### config.mk
export PLATFORM = asap7
export DESIGN_NAME = mem_arbiter
export DESIGN_NICKNAME = d
export VERILOG_FILES = /design/src/rtl/mem_arbiter.sv
export SDC_FILE = /design/constraint.sdc
export NUM_CORES = 1
export LEC_CHECK = 0
export ABC_AREA = 0
export BUFFER_PORTS_ARGS = -buffer_cell BUFx4_ASAP7_75t_R
export CORE_UTILIZATION = 50
export CORNER = BC
export CTS_CLUSTER_DIAMETER = 10
export DETAILED_ROUTE_END_ITERATION = 10
export PLACE_DENSITY = 0.8
export RECOVER_POWER = 50
export SYNTH_ARGS = -nofsm -noshare
export SYNTH_HDL_FRONTEND = slang
export SYNTH_SLANG_ARGS = --single-unit
### constraint.sdc
# times in ps, capacitances in fF
create_clock -name clk -period 220 [get_ports clk]
set_clock_uncertainty 15 [all_clocks]
set_input_delay 11 -clock clk [delete_from_list [all_inputs] [get_ports clk]]
set_output_delay 11 -clock clk [all_outputs]
set_load 0.5 [all_outputs]
### src/rtl/mem_arbiter.sv
// Single-port memory arbiter for the multicycle CPU: serialises fetch and load/store accesses.
// Define MEM_ARB_RR_EN for round-robin tie-breaking; default is fixed data-over-fetch priority.
module mem_arbiter #(
  parameter int unsigned ADDR_W  = 32,
  parameter int unsigned DATA_W  = 32,
  parameter int unsigned MEM_LAT = 2    // 1..15
) (
  input  logic              clk,
  input  logic              rst_n,
  input  logic              i_if_req,
  input  logic [ADDR_W-1:0] i_if_addr,
  output logic              o_if_ack,
  input  logic              i_d_req,
  input  logic              i_d_we,
  input  logic [ADDR_W-1:0] i_d_addr,
  input  logic [DATA_W-1:0] i_d_wdata,
  output logic              o_d_ack,
  output logic [DATA_W-1:0] o_rdata,
  output logic              o_mem_cs,
  output logic              o_mem_we,
  output logic [ADDR_W-1:0] o_mem_addr,
  output logic [DATA_W-1:0] o_mem_wdata,
  input  logic [DATA_W-1:0] i_mem_rdata,
  output logic              o_busy
);

  typedef enum logic [1:0] {StIdle, StAccess, StDone} state_e;
  typedef enum logic {OwnIf = 1'b0, OwnD = 1'b1} owner_e;

  localparam logic [3:0] CntInit = 4'(MEM_LAT - 1);

  state_e            r_state, w_state_d;
  owner_e            r_owner, w_owner_d;
  owner_e            w_grant;
  logic [3:0]        r_cnt, w_cnt_d;
  logic [ADDR_W-1:0] r_addr, w_addr_d;
  logic [DATA_W-1:0] r_wdata, w_wdata_d;
  logic              r_we, w_we_d;
  logic [DATA_W-1:0] r_rdata, w_rdata_d;

`ifdef MEM_ARB_RR_EN
  owner_e r_last_owner;

  // On a tie, favour whichever requester was not granted most recently.
  always_comb begin
    w_grant = i_d_req ? OwnD : OwnIf;
    if (i_if_req && i_d_req) begin
      w_grant = (r_last_owner == OwnIf) ? OwnD : OwnIf;
    end
  end

  always_ff @(posedge clk or negedge rst_n) begin
    if (!rst_n) begin
      r_last_owner <= OwnIf;
    end else if (r_state == StIdle && (i_if_req || i_d_req)) begin
      r_last_owner <= w_grant;
    end
  end
`else
  always_comb begin
    w_grant = i_d_req ? OwnD : OwnIf;
  end
`endif

  always_ff @(posedge clk or negedge rst_n) begin
    if (!rst_n) begin
      r_state <= StIdle;
      r_owner <= OwnIf;
      r_cnt   <= '0;
      r_addr  <= '0;
      r_wdata <= '0;
      r_we    <= 1'b0;
      r_rdata <= '0;
    end else begin
      r_state <= w_state_d;
      r_owner <= w_owner_d;
      r_cnt   <= w_cnt_d;
      r_addr  <= w_addr_d;
      r_wdata <= w_wdata_d;
      r_we    <= w_we_d;
      r_rdata <= w_rdata_d;
    end
  end

  always_comb begin
    w_state_d = r_state;
    w_owner_d = r_owner;
    w_cnt_d   = r_cnt;
    w_addr_d  = r_addr;
    w_wdata_d = r_wdata;
    w_we_d    = r_we;
    w_rdata_d = r_rdata;
    unique case (r_state)
      StIdle: begin
        if (i_if_req || i_d_req) begin
          w_state_d = StAccess;
          w_owner_d = w_grant;
          w_cnt_d   = CntInit;
          if (w_grant == OwnD) begin
            w_addr_d  = i_d_addr;
            w_wdata_d = i_d_wdata;
            w_we_d    = i_d_we;
          end else begin
            w_addr_d = i_if_addr;
            w_we_d   = 1'b0;
          end
        end
      end
      StAccess: begin
        if (r_cnt == 4'd0) begin
          w_state_d = StDone;
          if (!r_we) begin
            w_rdata_d = i_mem_rdata;
          end
        end else begin
          w_cnt_d = r_cnt - 4'd1;
        end
      end
      StDone:  w_state_d = StIdle;
      default: w_state_d = StIdle;
    endcase
  end

  // Outputs come only from registered state so requests never reach the memory combinationally.
  always_comb begin
    o_mem_cs    = (r_state == StAccess);
    o_mem_we    = (r_state == StAccess) && r_we;
    o_mem_addr  = r_addr;
    o_mem_wdata = r_wdata;
    o_if_ack    = (r_state == StDone) && (r_owner == OwnIf);
    o_d_ack     = (r_state == StDone) && (r_owner == OwnD);
    o_busy      = (r_state != StIdle);
    o_rdata     = r_rdata;
  end

endmodule

## Yosys cells after proc, flatten, opt, wreduce, memory -nomap -nowiden

Index checks and enable logic that the tools add are counted.

- Add/sub/neg operators: 1
- Multipliers: 0
- Divide/modulo/power cells: 0
- Magnitude comparators: 0
- Equality and inequality tests: 5
- Shift-type cells: 0
- Multiplexer cells: 9
- Bitwise operators: 2
- Reductions and logical operators: 13

Operator list:

| operator | number |
|---|---|
| two-way mux 32 bit | 1 |
| AND reduction 3 bit | 3 |
| two-way mux 4 bit | 2 |
| case mux 4 bit (2 select lines) | 1 |
| logical NOT 4 bit | 1 |
| two-way mux 2 bit | 2 |
| inequality test 2 bit (second input constant) | 2 |
| case mux 2 bit (2 select lines) | 1 |
| AND reduction 2 bit | 2 |
| nonzero test 2 bit | 2 |
| subtractor 4 x 1 -> 4 bit (second input constant) | 1 |
| logical AND 1 bit | 3 |
| equality test 2 x 1 -> 1 bit (second input constant) | 1 |
| equality test 2 bit (second input constant) | 1 |
| logical NOT 2 bit | 1 |
| two-way mux 1 bit | 2 |
| inequality test 2 x 1 -> 1 bit (second input constant) | 1 |
| NOT 1 bit | 2 |
| logical OR 1 bit | 1 |

- Bits in registers: 104
- Latch bits: 0
- RAM bits: 0
- Memory bits (read-only): 0
- Input port bits: 133
- Output and inout port bits: 101
- Memories kept: 0

## Logic depth before layout (Yosys ltp)

Gate-level depths: netlist of the first run.

- Depth after elaboration: 3
- Depth in mapped cells: 6
- Gate-level depth less buffers: 4

## Least setup slack after synthesis of the first run

OpenSTA, ideal clock, no wires.

- Kind: flip-flop to flip-flop
- Start: register r_cnt[2]
- End: register r_rdata[23], in the netlist o_rdata[23]
- Arrival time: 151.8 ps
- Data required time: 190.4 ps
- Setup slack: 38.6 ps
- Stages on the path, launching flop included: 6
- Clock period less this slack: 181.4 ps
- Cell sequence: DFFASRHQNx1 -> BUFx6f -> AND4x2 -> BUFx6f -> AND5x1 -> AO21x2

- Longest elaborated chain between the ends: 2

Ends and longest elaborated chain:

| element | RTL line | RTL |
|---|---|---|
| from (decl) | 35 | `logic [3:0] r_cnt, w_cnt_d;` |
| from (signal assigned) | 77 | `r_cnt <= w_cnt_d;` |
| logical NOT 4 bit | 110 | `if (r_cnt == 4'd0) begin` |
| AND reduction 3 bit (no line) | - |  |
| to (signal assigned) | 81 | `r_rdata <= w_rdata_d;` |
| to (decl) | 39 | `logic [DATA_W-1:0] r_rdata, w_rdata_d;` |

Every way passes these cells.
A chain may end at the register's enable or synchronous reset.

## Worst setup path in the final report of the first run

- Start: register r_state[0]
- End: register r_wdata[25], in the netlist o_mem_wdata[25]

- Longest elaborated chain between the ends: 2

Ends and longest elaborated chain:

| element | RTL line | RTL |
|---|---|---|
| from (decl) | 32 | `state_e r_state, w_state_d;` |
| from (signal assigned) | 67 | `r_state <= StIdle;` |
| from (signal assigned) | 75 | `r_state <= w_state_d;` |
| logical NOT 2 bit | 93 | `unique case (r_state)` |
| AND reduction 3 bit (no line) | - |  |
| to (signal assigned) | 79 | `r_wdata <= w_wdata_d;` |
| to (decl) | 37 | `logic [DATA_W-1:0] r_wdata, w_wdata_d;` |

Every way passes these cells.

==> impl_metrics.toml, run 1 <==
[status]
outcome = "finished, violations left"
violations = "hold timing"

[layout]
nets = 1363
drive_above_1_share = 0.566
fin_cells = 1323
area_delta_synth_final_pct = 76.3
num_antenna_cells = 0
final_util = 0.896

[worst_hold_path]
worstHoldStart = "i_if_addr[30]"
whs_endpoint = "o_mem_addr[30]$_DFFE_PN0P_"
hp-class = "input port to flip-flop"
hold_depth = 6

[floorplanning]
initial_core_util = 0.508
die_width_um = 14.3
dieHeight_um = 14.3
io_pins = 234
core_um2 = 148
dieArea_um2 = 204
rows = 45

[routing]
drtPass1Iterations = 6
detail_route.iter0.violations = 238
drc = 0
postRouteAntennaNets = 0
via_count = 8361
routedWlPerCell_um = 2.01
vias_per_cell = 6.32
wl_mm = 2.65

[worst_setup_path]
path_common_cell = "BUFx3"
crit_slowest_cell = "DFFASRHQNx1"
end_kind = "flip-flop"
required_ps = 252
critPathArrivalTime_ps = 248
r2r_end = "o_mem_wdata[25]$_DFFE_PN0P_"
crit_chain = "BUFx3 > BUFx3 > AND3x2 > BUFx3 > NOR2x1 > AO21x1 > BUFx2"
r2r_cells = 7
worstSetupPathType = "flip-flop to flip-flop"
critPathBufInv = 4
worst_path_largest_cell_delay_ps = 53
worstPathMaxFanout = 27
reg2reg_from = "r_state[0]$_DFFE_PN0P_"
start_kind = "flip-flop"
critPathTopFamily = "buffers and inverters"
rrSetupSlack_ps = 3

[sta]
tightest_slew_ps = 169
worst_slack_ps = 3.22
hold_slack_ps = -0.0356
period_minus_slack_ps = 217
hold_viol_final = 1
fin_crit_sh = 0.985
slew_viol_final = 0
setup_viol = 0
slew_headroom = 0.473
tns_ps = 0
rsz0062_at_grt = "yes"
max_freq_mhz = 4610

[logic_synthesis]
ys_ff_latch = 104
synth_compound_area_frac = 0.194
synthSimpleGateAreaFrac = 0.153
synth_xor_area_frac = 0
ys_types = 26
synthAdderAreaFrac = 0
netlist_area_um2 = 75.4
syn_area_per_cell_um2 = 0.140
syn-instance-count = 539
yosys_warnings = 1
synth_comb_area_leader = "compound AO/OA/AOI/OAI gates"
seq_area_frac_synth = 0.523

[placement]
place_ws_ps = 12.3
gp_congestion = 0.556
dp_hpwl_mm = 1.42
placed_cells = 942
port_buffers = 233

[global_route]
grt_usage = 0.130
grt_max_degree = 65
grt_pass1_vias = 7102
grt_pass1_wl_mm = 3.46
grt_overflow = 0

[clocking]
cts_sinks = 104
clockBufferDepth = 2
cts_tree = "built"
insertion_delay_ps = 48
path_clk_slew_ps = 24
htreeDepth = 3
cts_root_buffer = "BUFx4"
cts_buffers = 9

[pwr]
leakagePower_nw = 68.0
fin_total_pwr_w = 0.00440
ir_drop_mv = 9.78
power_density_mw_per_mm2 = 33100

[job]
drv_cap = 0
==> what timing repair did <==
item,CTS,global route
hold buffers,193,169
gates resized for setup,1,0
endpoints found under the setup margin,2,23
endpoints found under the hold margin,158,93
pin swaps,0,1
setup buffers,3,1
cloned,0,1
==> worst register-to-register path, stage by stage, from the launching register on <==
cell         delay, ps
DFFASRHQNx1         53
BUFx3               18
BUFx3               15
AND3x2              24
BUFx3               33
NOR2x1              24
AO21x1              20
BUFx2               14
==> cell usage after synthesis (all sizes together) <==
| library cell | n | share of area |
|---|---|---|
| AND2 | 1 | 0.0012 |
| OAI21 | 2 | 0.0031 |
| DFFASRHQN | 104 | 0.52 |
| AND5 | 33 | 0.051 |
| AOI21 | 32 | 0.050 |
| AO32 | 1 | 0.0015 |
| TIEHI | 1 | 0.00058 |
| OA211 | 34 | 0.053 |
| AO21 | 65 | 0.081 |
| AOI22 | 1 | 0.0019 |
| NAND3 | 1 | 0.0021 |
| OR3 | 3 | 0.0035 |
| BUF | 40 | 0.049 |
| INV | 138 | 0.080 |
| NAND2 | 36 | 0.042 |
| AND3 | 7 | 0.0081 |
| AND4 | 4 | 0.0056 |
| NOR2 | 33 | 0.038 |
| OR5 | 1 | 0.0015 |
| AOI211 | 2 | 0.0046 |
==> report_power, final <==
group	internal (W)	leakage [nW]	switching (W)
logic	0.00148	54.5	0.00104
registers	0.00123	12.1	0.000246
clock network	0.000171	1.30	0.000230
total	0.00288	68.0	0.00152
==> flip-flops by register name, indices dropped and copies added, names as in the netlist <==
register and flops:
r_state 2, o_rdata 32, o_mem_wdata 32, r_owner 1, r_cnt 4, r_we 1, o_mem_addr 32
==> metrics by stage <==
step | hold WS (ps) | cell area, µm²
after CTS | -23.2 | 120
after global placement | 12.7 | 104
after detailed placement | 12.6 | 104
after floorplan | -20.9 | 79.9
after global routing | -2.22 | 133
final | -0.0356 | 133
==> area by class of cell <==
cell class	instances	area, µm²
Timing Repair Buffer	616	52.3
Sequential cell	104	39.4
Multi-Input combinational cell	257	26.3
Fill cell	480	15.4
Inverter	138	6.07
Tie cell	104	4.55
Tap cell	90	2.62
Clock buffer	12	1.46
Clock inverter	2	0.160
==> cell usage in the layout, fill, tap and decap left out, types with 2 or more instances in the layout <==
cell type      n
OAI21x1        2
OA211x2       35
BUFx4        242
AO21x1        37
TIEHIx1      104
BUFx2        366
BUFx6f         5
BUFx12         2
BUFx3         13
NAND2x1       36
AOI211x1       2
DFFASRHQNx1  104
AOI21x1       32
INVx2          2
INVx1        136
OR3x1          3
AND3x1         6
AND5x1        33
AND4x1         3
NOR2x1        33
AO21x2        28
==> worst max-delay path by stage <==
stage                                       end  cells past startpoint                   start
floorplan               o_rdata[23]$_DFFE_PN0P_                      5    r_cnt[2]$_DFFE_PN0P_
global placement     o_mem_addr[30]$_DFFE_PN0P_                      3  r_state[0]$_DFFE_PN0P_
detailed placement   o_mem_addr[17]$_DFFE_PN0P_                      3  r_state[0]$_DFFE_PN0P_
CTS                  o_mem_addr[15]$_DFFE_PN0P_                      5  r_state[1]$_DFFE_PN0P_
global route          o_mem_addr[1]$_DFFE_PN0P_                      6  r_state[1]$_DFFE_PN0P_
finish              o_mem_wdata[25]$_DFFE_PN0P_                      7  r_state[0]$_DFFE_PN0P_
==> cells by family (layout without fill, tap and decap cells) <==
group	after synthesis	in the layout
DFF	104	104
other	1	104
AOI/OAI and AO/OA	137	138
buffers and inverters	178	768
and+or+nand+nor	119	119
==> routing by layer <==
| layer | vias up | wire (µm) | track usage |
|---|---|---|---|
| M1 | 3017 | - | - |
| M2 | 4306 | 721 | 0.254 |
| M3 | 885 | 1430 | 0.278 |
| M4 | 153 | 357 | 0.0493 |
| M5 | 0 | 147 | 0.0518 |
| M6 | 0 | 0 | 0 |
| M7 | - | 0 | 0 |
No activity file was read; power rests on OpenSTA's default activity.
==> inputs of run 2 (changes only) <==
Settings changed: CELL_PAD_IN_SITES_DETAIL_PLACEMENT set to 2, CELL_PAD_IN_SITES_GLOBAL_PLACEMENT set to 2, CORE_UTILIZATION 50 to 31.
==> run 2 against run 1 <==
Net effect:
- the flow now finishes without violations
- global-route usage decreased by 1.6 points
- maximum frequency decreased by 0.81%
- sequential share of layout area decreased by 0.88 points
- non-clock buffer count increased by 45
- critical endpoint is now o_rdata[6]$_DFFE_PN0P_
==> impl_metrics.toml, run 2 (synthesized netlist as in run 1, its figures left out) <==
[routing]
detail_route.iter0.violations = 214
postRouteAntennaNets = 0
vias_per_cell = 6.42
wl_mm = 4.02
via_count = 8950
m3_length_mm = 2.17
topRoutingLayerUsed = "M5"
drtPass1Iterations = 4
drt-m2-wl_mm = 1.34
m4_length_um = 397
drc = 0
routedWlPerCell_um = 2.88

[worst_setup_path]
critPathTopFamily = "simple AND/OR/NAND/NOR gates"
start_kind = "flip-flop"
worst_path_largest_cell_delay_ps = 65
reg2reg_from = "r_cnt[2]$_DFFE_PN0P_"
worstSetupStartpoint = "r_cnt[2]$_DFFE_PN0P_"
critPathArrivalTime_ps = 243
crit_chain = "AND4x2 > BUFx6f > AND5x1 > BUFx2 > AO21x2"
crit_slowest_cell = "DFFASRHQNx1"
required_ps = 244
worstSetupPathType = "flip-flop to flip-flop"
worstPathMaxFanout = 34
end_kind = "flip-flop"
critPathBufInv = 2

[floorplanning]
initial_core_util = 0.315
die_width_um = 17.6
rows = 57
dieHeight_um = 17.6
dieArea_um2 = 309
io_pins = 234
core_um2 = 239

[layout]
multi_input_area_um2 = 26.4
layout.cells.most_common_list = "BUFx2 (411), BUFx4 (242), INVx1 (135)"
seqCellArea_um2 = 39.4
drive_above_1_share = 0.583
fill_cells = 1847
num_antenna_cells = 0
final_util = 0.572
nets = 1408
final_common_cell = "BUFx2"
area_delta_synth_final_pct = 81.6

[sta]
period_minus_slack_ps = 219
worst_slack_ps = 1.45
hold_slack_ps = 1.13
setup_viol = 0
tightest_slew_ps = 201
slew_headroom = 0.373
tns_ps = 0
fin_crit_sh = 0.993
max_freq_mhz = 4580
slew_viol_final = 0
hold_viol_final = 0

[pwr]
fin_total_pwr_w = 0.00468
p_clk_frac = 0.085
p_comb_frac = 0.592
swShare = 0.374
power_density_mw_per_mm2 = 34200
leakagePower_nw = 70.4
power_frac_seq = 0.323
ir_drop_mv = 9.75
p_switching_w = 0.00175
intPower_w = 0.00293

[global_route]
grt_usage = 0.113
grt_pass1_wl_mm = 4.33
grt_max_degree = 52
grt_overflow = 0
grt_pass1_vias = 7566

[clocking]
clockBufferDepth = 2
cts_root_buffer = "BUFx4"
htreeDepth = 3
insertion_delay_ps = 50
path_clk_slew_ps = 23
cts_sinks = 104
cts_buffers = 9
cts_tree = "built"

[status]
outcome = "completed"

[placement]
gp_congestion = 0.543
place_ws_ps = 23.9
dp_hpwl_mm = 1.69
port_buffers = 233

[worst_hold_path]
hp-class = "input port to flip-flop"
worstHoldStart = "i_if_addr[16]"

[job]
drv_cap = 0
## run 2: area by class of cell
type                            instances  area share
Multi-Input combinational cell        257       0.193
Sequential cell                       104       0.288
Clock buffer                           11     0.00852
Inverter                              138      0.0444
Tap cell                              114      0.0243
Tie cell                              104      0.0332
Clock inverter                          4     0.00256
Timing Repair Buffer                  661       0.406
## run 2: per-stage QoR
stage	std cells	instance area, µm²
after floorplan	642	79.9
after global placement	966	105
after detailed placement	966	105
after CTS	1179	121
after global routing	1393	137
final	1393	137
## run 2: power by group through the flow
stage	sequential (W)	clock [W]	combinational, W
floorplan	0.00145	0	0.00128
global placement	0.00147	0	0.00209
detailed placement	0.00148	0	0.00212
CTS	0.00146	0.000391	0.00240
global route	0.00152	0.000411	0.00287
finish	0.00151	0.000396	0.00277
## run 2: metal layers
metal,global-route usage,up-vias
M7,0,-
M6,0,0
M5,0.0258,0
M4,0.0458,123
M3,0.249,715
M2,0.230,5004
M1,-,3108
## run 2: worst min-delay path: cells and delay by family
family	cells	cell delay, ps
buffers and inverters	4	47
AOI/OAI and AO/OA	2	23
## run 2: repair_timing
action                                  4_1_cts  5_1_grt
setup buffers                                 1        2
hold buffers                                197      209
endpoints found under the setup margin        2       28
endpoints found under the hold margin       151       95
resized for setup                             4        6
cloned                                        0        3
pin swaps                                     0        2
## run 2: worst paths after layout
path / end / slack [ps] / cells past startpoint
max: o_rdata[6]$_DFFE_PN0P_ / 1 / 5
min: o_mem_addr[16]$_DFFE_PN0P_ / 1 / 6
max reg2reg: o_rdata[6]$_DFFE_PN0P_ / 1 / 5
min reg2reg: o_mem_addr[0]$_DFFE_PN0P_ / 27 / 1
max in group asynchronous: o_mem_addr[28]$_DFFE_PN0P_ / 119 / 5
min in group asynchronous: o_rdata[16]$_DFFE_PN0P_ / 23 / 6
==> inputs of run 3 (changes only) <==
--- a/config.mk
+++ b/config.mk
@@ -7,3 +7,3 @@
 export LEC_CHECK = 0
-export ABC_AREA = 0
+export ABC_AREA = 1
 export BUFFER_PORTS_ARGS = -buffer_cell BUFx4_ASAP7_75t_R
@@ -15,3 +15,3 @@
 export DETAILED_ROUTE_END_ITERATION = 10
-export PLACE_DENSITY = 0.8
+export PLACE_DENSITY = 0.79
 export RECOVER_POWER = 50
--- a/constraint.sdc
+++ b/constraint.sdc
@@ -5,2 +5,2 @@
 set_output_delay 11 -clock clk [all_outputs]
-set_load 0.5 [all_outputs]
+set_load 2 [all_outputs]
==> run 3 against run 2 <==
Net effect:
- via count fell by 6.5%
- maximum frequency down 0.93%
- sequential share of layout area is 0.052 points higher
- design area down 0.18%
- global-route usage shrank 0.70 points
- total power up 5.9%
- worst setup slack worse by 2.1 ps
- the run now ends with setup timing unresolved
- utilization decreased by 0.30 points
- routed wire length fell by 4.8%
- critical path depth is the same
- non-clock buffer count down 34
==> impl_metrics.toml, run 3 <==
[logic_synthesis]
seq_area_frac_synth = 0.518
ys_top_cells_by_area = "DFFASRHQNx1 (52%), AO21x1 (11%), NOR2x1 (8.2%)"
synthTopCellsByCount = "INVx1 (105), DFFASRHQNx1 (104), AO21x1 (97)"
ys.flop_type = "DFFASRHQNx1"
ys_types = 19
yosysMostFrequentCell = "INVx1"
syn-instance-count = 532
synthDominantCellAreaShare = 0.518
syn_area_per_cell_um2 = 0.143
ys_ff_latch = 104
synth_area_leader_cell = "DFFASRHQNx1"
async_reset_ff_frac = 1.00
netlist_area_um2 = 76.1
yosys_warnings = 1

[pwr]
p_comb_frac = 0.596
p_switching_w = 0.00206
fin_total_pwr_w = 0.00496
power_density_mw_per_mm2 = 36300
p_clk_frac = 0.095
swShare = 0.415
leakagePower_nw = 70.6
ir_drop_mv = 14.5
intPower_w = 0.00290
power_frac_seq = 0.309

[layout]
fill_cells = 1841
num_antenna_cells = 0
stdcell_area_um2 = 137
final_common_cell = "BUFx2"
area_delta_synth_final_pct = 79.5
drive_above_1_share = 0.550
final_util = 0.569
nets = 1376
layout.cells.most_common_list = "BUFx2 (373), BUFx4 (243), INVx1 (105)"

[clocking]
cts_tree = "built"
path_clk_slew_ps = 26
insertion_delay_ps = 53
clockBufferDepth = 2
htreeDepth = 3
cts_buffers = 9
cts_sinks = 104
cts_root_buffer = "BUFx4"

[routing]
vias_per_cell = 6.14
topRoutingLayerUsed = "M6"
routedWlPerCell_um = 2.81
detail_route.iter0.violations = 157
via_count = 8366
m3_length_mm = 2.17
drt-m2-wl_mm = 1.15
drc = 0
wl_mm = 3.82
drtPass1Iterations = 5
m4_length_um = 363
postRouteAntennaNets = 0

[job]
drv_cap = 0

[worst_setup_path]
start_kind = "flip-flop"
crit_cells = 5
critPathBufInv = 1
crit_slowest_cell = "DFFASRHQNx1"
critPathTopFamily = "simple AND/OR/NAND/NOR gates"
required_ps = 246
worstSetupStartpoint = "r_state[1]$_DFFE_PN0P_"
critPathArrivalTime_ps = 247
crit_chain = "NAND2x2 > NOR2x2 > AND2x4 > OAI21x1 > BUFx2"
worstSetupPathType = "flip-flop to flip-flop"
r2r_cells = 5
end_kind = "flip-flop"
reg2reg_from = "r_state[1]$_DFFE_PN0P_"
worstPathMaxFanout = 32
worst_path_largest_cell_delay_ps = 62

[placement]
dp_hpwl_mm = 1.69
gp_congestion = 0.533
place_area_um2 = 107
port_buffers = 233

[floorplanning]
core_um2 = 240
initial_core_util = 0.317
die_width_um = 17.7
rows = 57
dieHeight_um = 17.7
io_pins = 234
dieArea_um2 = 312

[worst_hold_path]
hp-class = "input port to flip-flop"
worstHoldStart = "i_d_wdata[30]"
hold_depth = 5

[status]
violations = "setup timing"
outcome = "finished, violations left"

[sta]
slew_viol_final = 0
fin_crit_sh = 1.00
worst_slack_ps = -0.609
hold_viol_final = 0
setup_viol = 1
hold_slack_ps = 0.359
tightest_slew_ps = 222
slew_headroom = 0.306
period_minus_slack_ps = 221
max_freq_mhz = 4530

[global_route]
grt_pass1_wl_mm = 4.09
grt_usage = 0.106
grt_pass1_vias = 7373
grt_max_degree = 57
grt_overflow = 0
run 3: cell count changes after synthesis, sizes merged, moves of 4 or more:
cell	change
OAI21	+32
AND3	-5
BUF	-10
NAND2	-26
AND4	-4
AO21	+32
NAND3	+34
NOR2	+40
OA211	-34
AND2	+33
AOI21	-28
AND5	-33
INV	-32
run 3: final cells by class:
cell class | count | area (µm²) | area share
inverter | 106 | 4.65 | 0.0340
tap | 114 | 3.32 | 0.0243
multi-input combinational | 291 | 29.7 | 0.217
clock buffer | 12 | 1.56 | 0.0114
timing repair buffer | 627 | 53.1 | 0.388
clock inverter | 4 | 0.394 | 0.00288
sequential | 104 | 39.4 | 0.289
tie | 104 | 4.55 | 0.0333
run 3: timing repair:
item	CTS	global route
hold buffers	197	173
setup buffers	0	9
hold endpoints to repair	162	73
setup endpoints to repair	0	39
resized for setup	0	1
run 3: path summary, 6_finish.rpt:
check,to,slack [ps]
worst max-delay path,o_rdata[17]$_DFFE_PN0P_,-0.6
worst min-delay path,o_mem_wdata[30]$_DFFE_PN0P_,0.4
worst max register to register,o_rdata[17]$_DFFE_PN0P_,-0.6
worst min register to register,o_rdata[28]$_DFFE_PN0P_,24
max in group asynchronous,o_mem_wdata[19]$_DFFE_PN0P_,114
min in group asynchronous,o_mem_addr[29]$_DFFE_PN0P_,8
run 3: worst register-to-register path, delay by kind of cell, from the launching register on:
family / cells / stage delay, ps
and+or+nand+nor: 3 / 86
DFF: 1 / 62
AOI/OAI and AO/OA: 1 / 29
buffers and inverters: 1 / 17
run 3: metrics by stage:
stage / setup slack, ps / cells / TNS [ps]
after CTS: 3.87 / 1180 / 0
after floorplan: 32.4 / 635 / 0
after detailed placement: 19.4 / 967 / 0
final: -0.609 / 1362 / -0.609
after global placement: 25.0 / 967 / 0
after global routing: -2.33 / 1362 / -13.5
run 3: logic make-up after synthesis:
| family | count (synthesis) | share of synthesized area |
|---|---|---|
| buffers and inverters | 136 | 0.0929 |
| AND/OR/NAND/NOR | 155 | 0.217 |
| other | 1 | 0.000575 |
| flip-flops | 104 | 0.518 |
| AO/OA/AOI/OAI | 136 | 0.171 |
run 3: power by group through the flow:
stage          clock, W  combinational (W)  sequential [W]
2_1_floorplan         0            0.00146         0.00147
3_3_place_gp          0            0.00226         0.00150
6_report       0.000473            0.00295         0.00153
3_5_place_dp          0            0.00230         0.00151
5_1_grt        0.000492            0.00306         0.00155
4_1_cts        0.000457            0.00256         0.00149
run 3: metal layers:
metal  vias up  track usage
M5           4       0.0311
M7           -            0
M2        4621        0.205
M1        2954            -
M3         622        0.234
M4         165       0.0466
M6           0            0
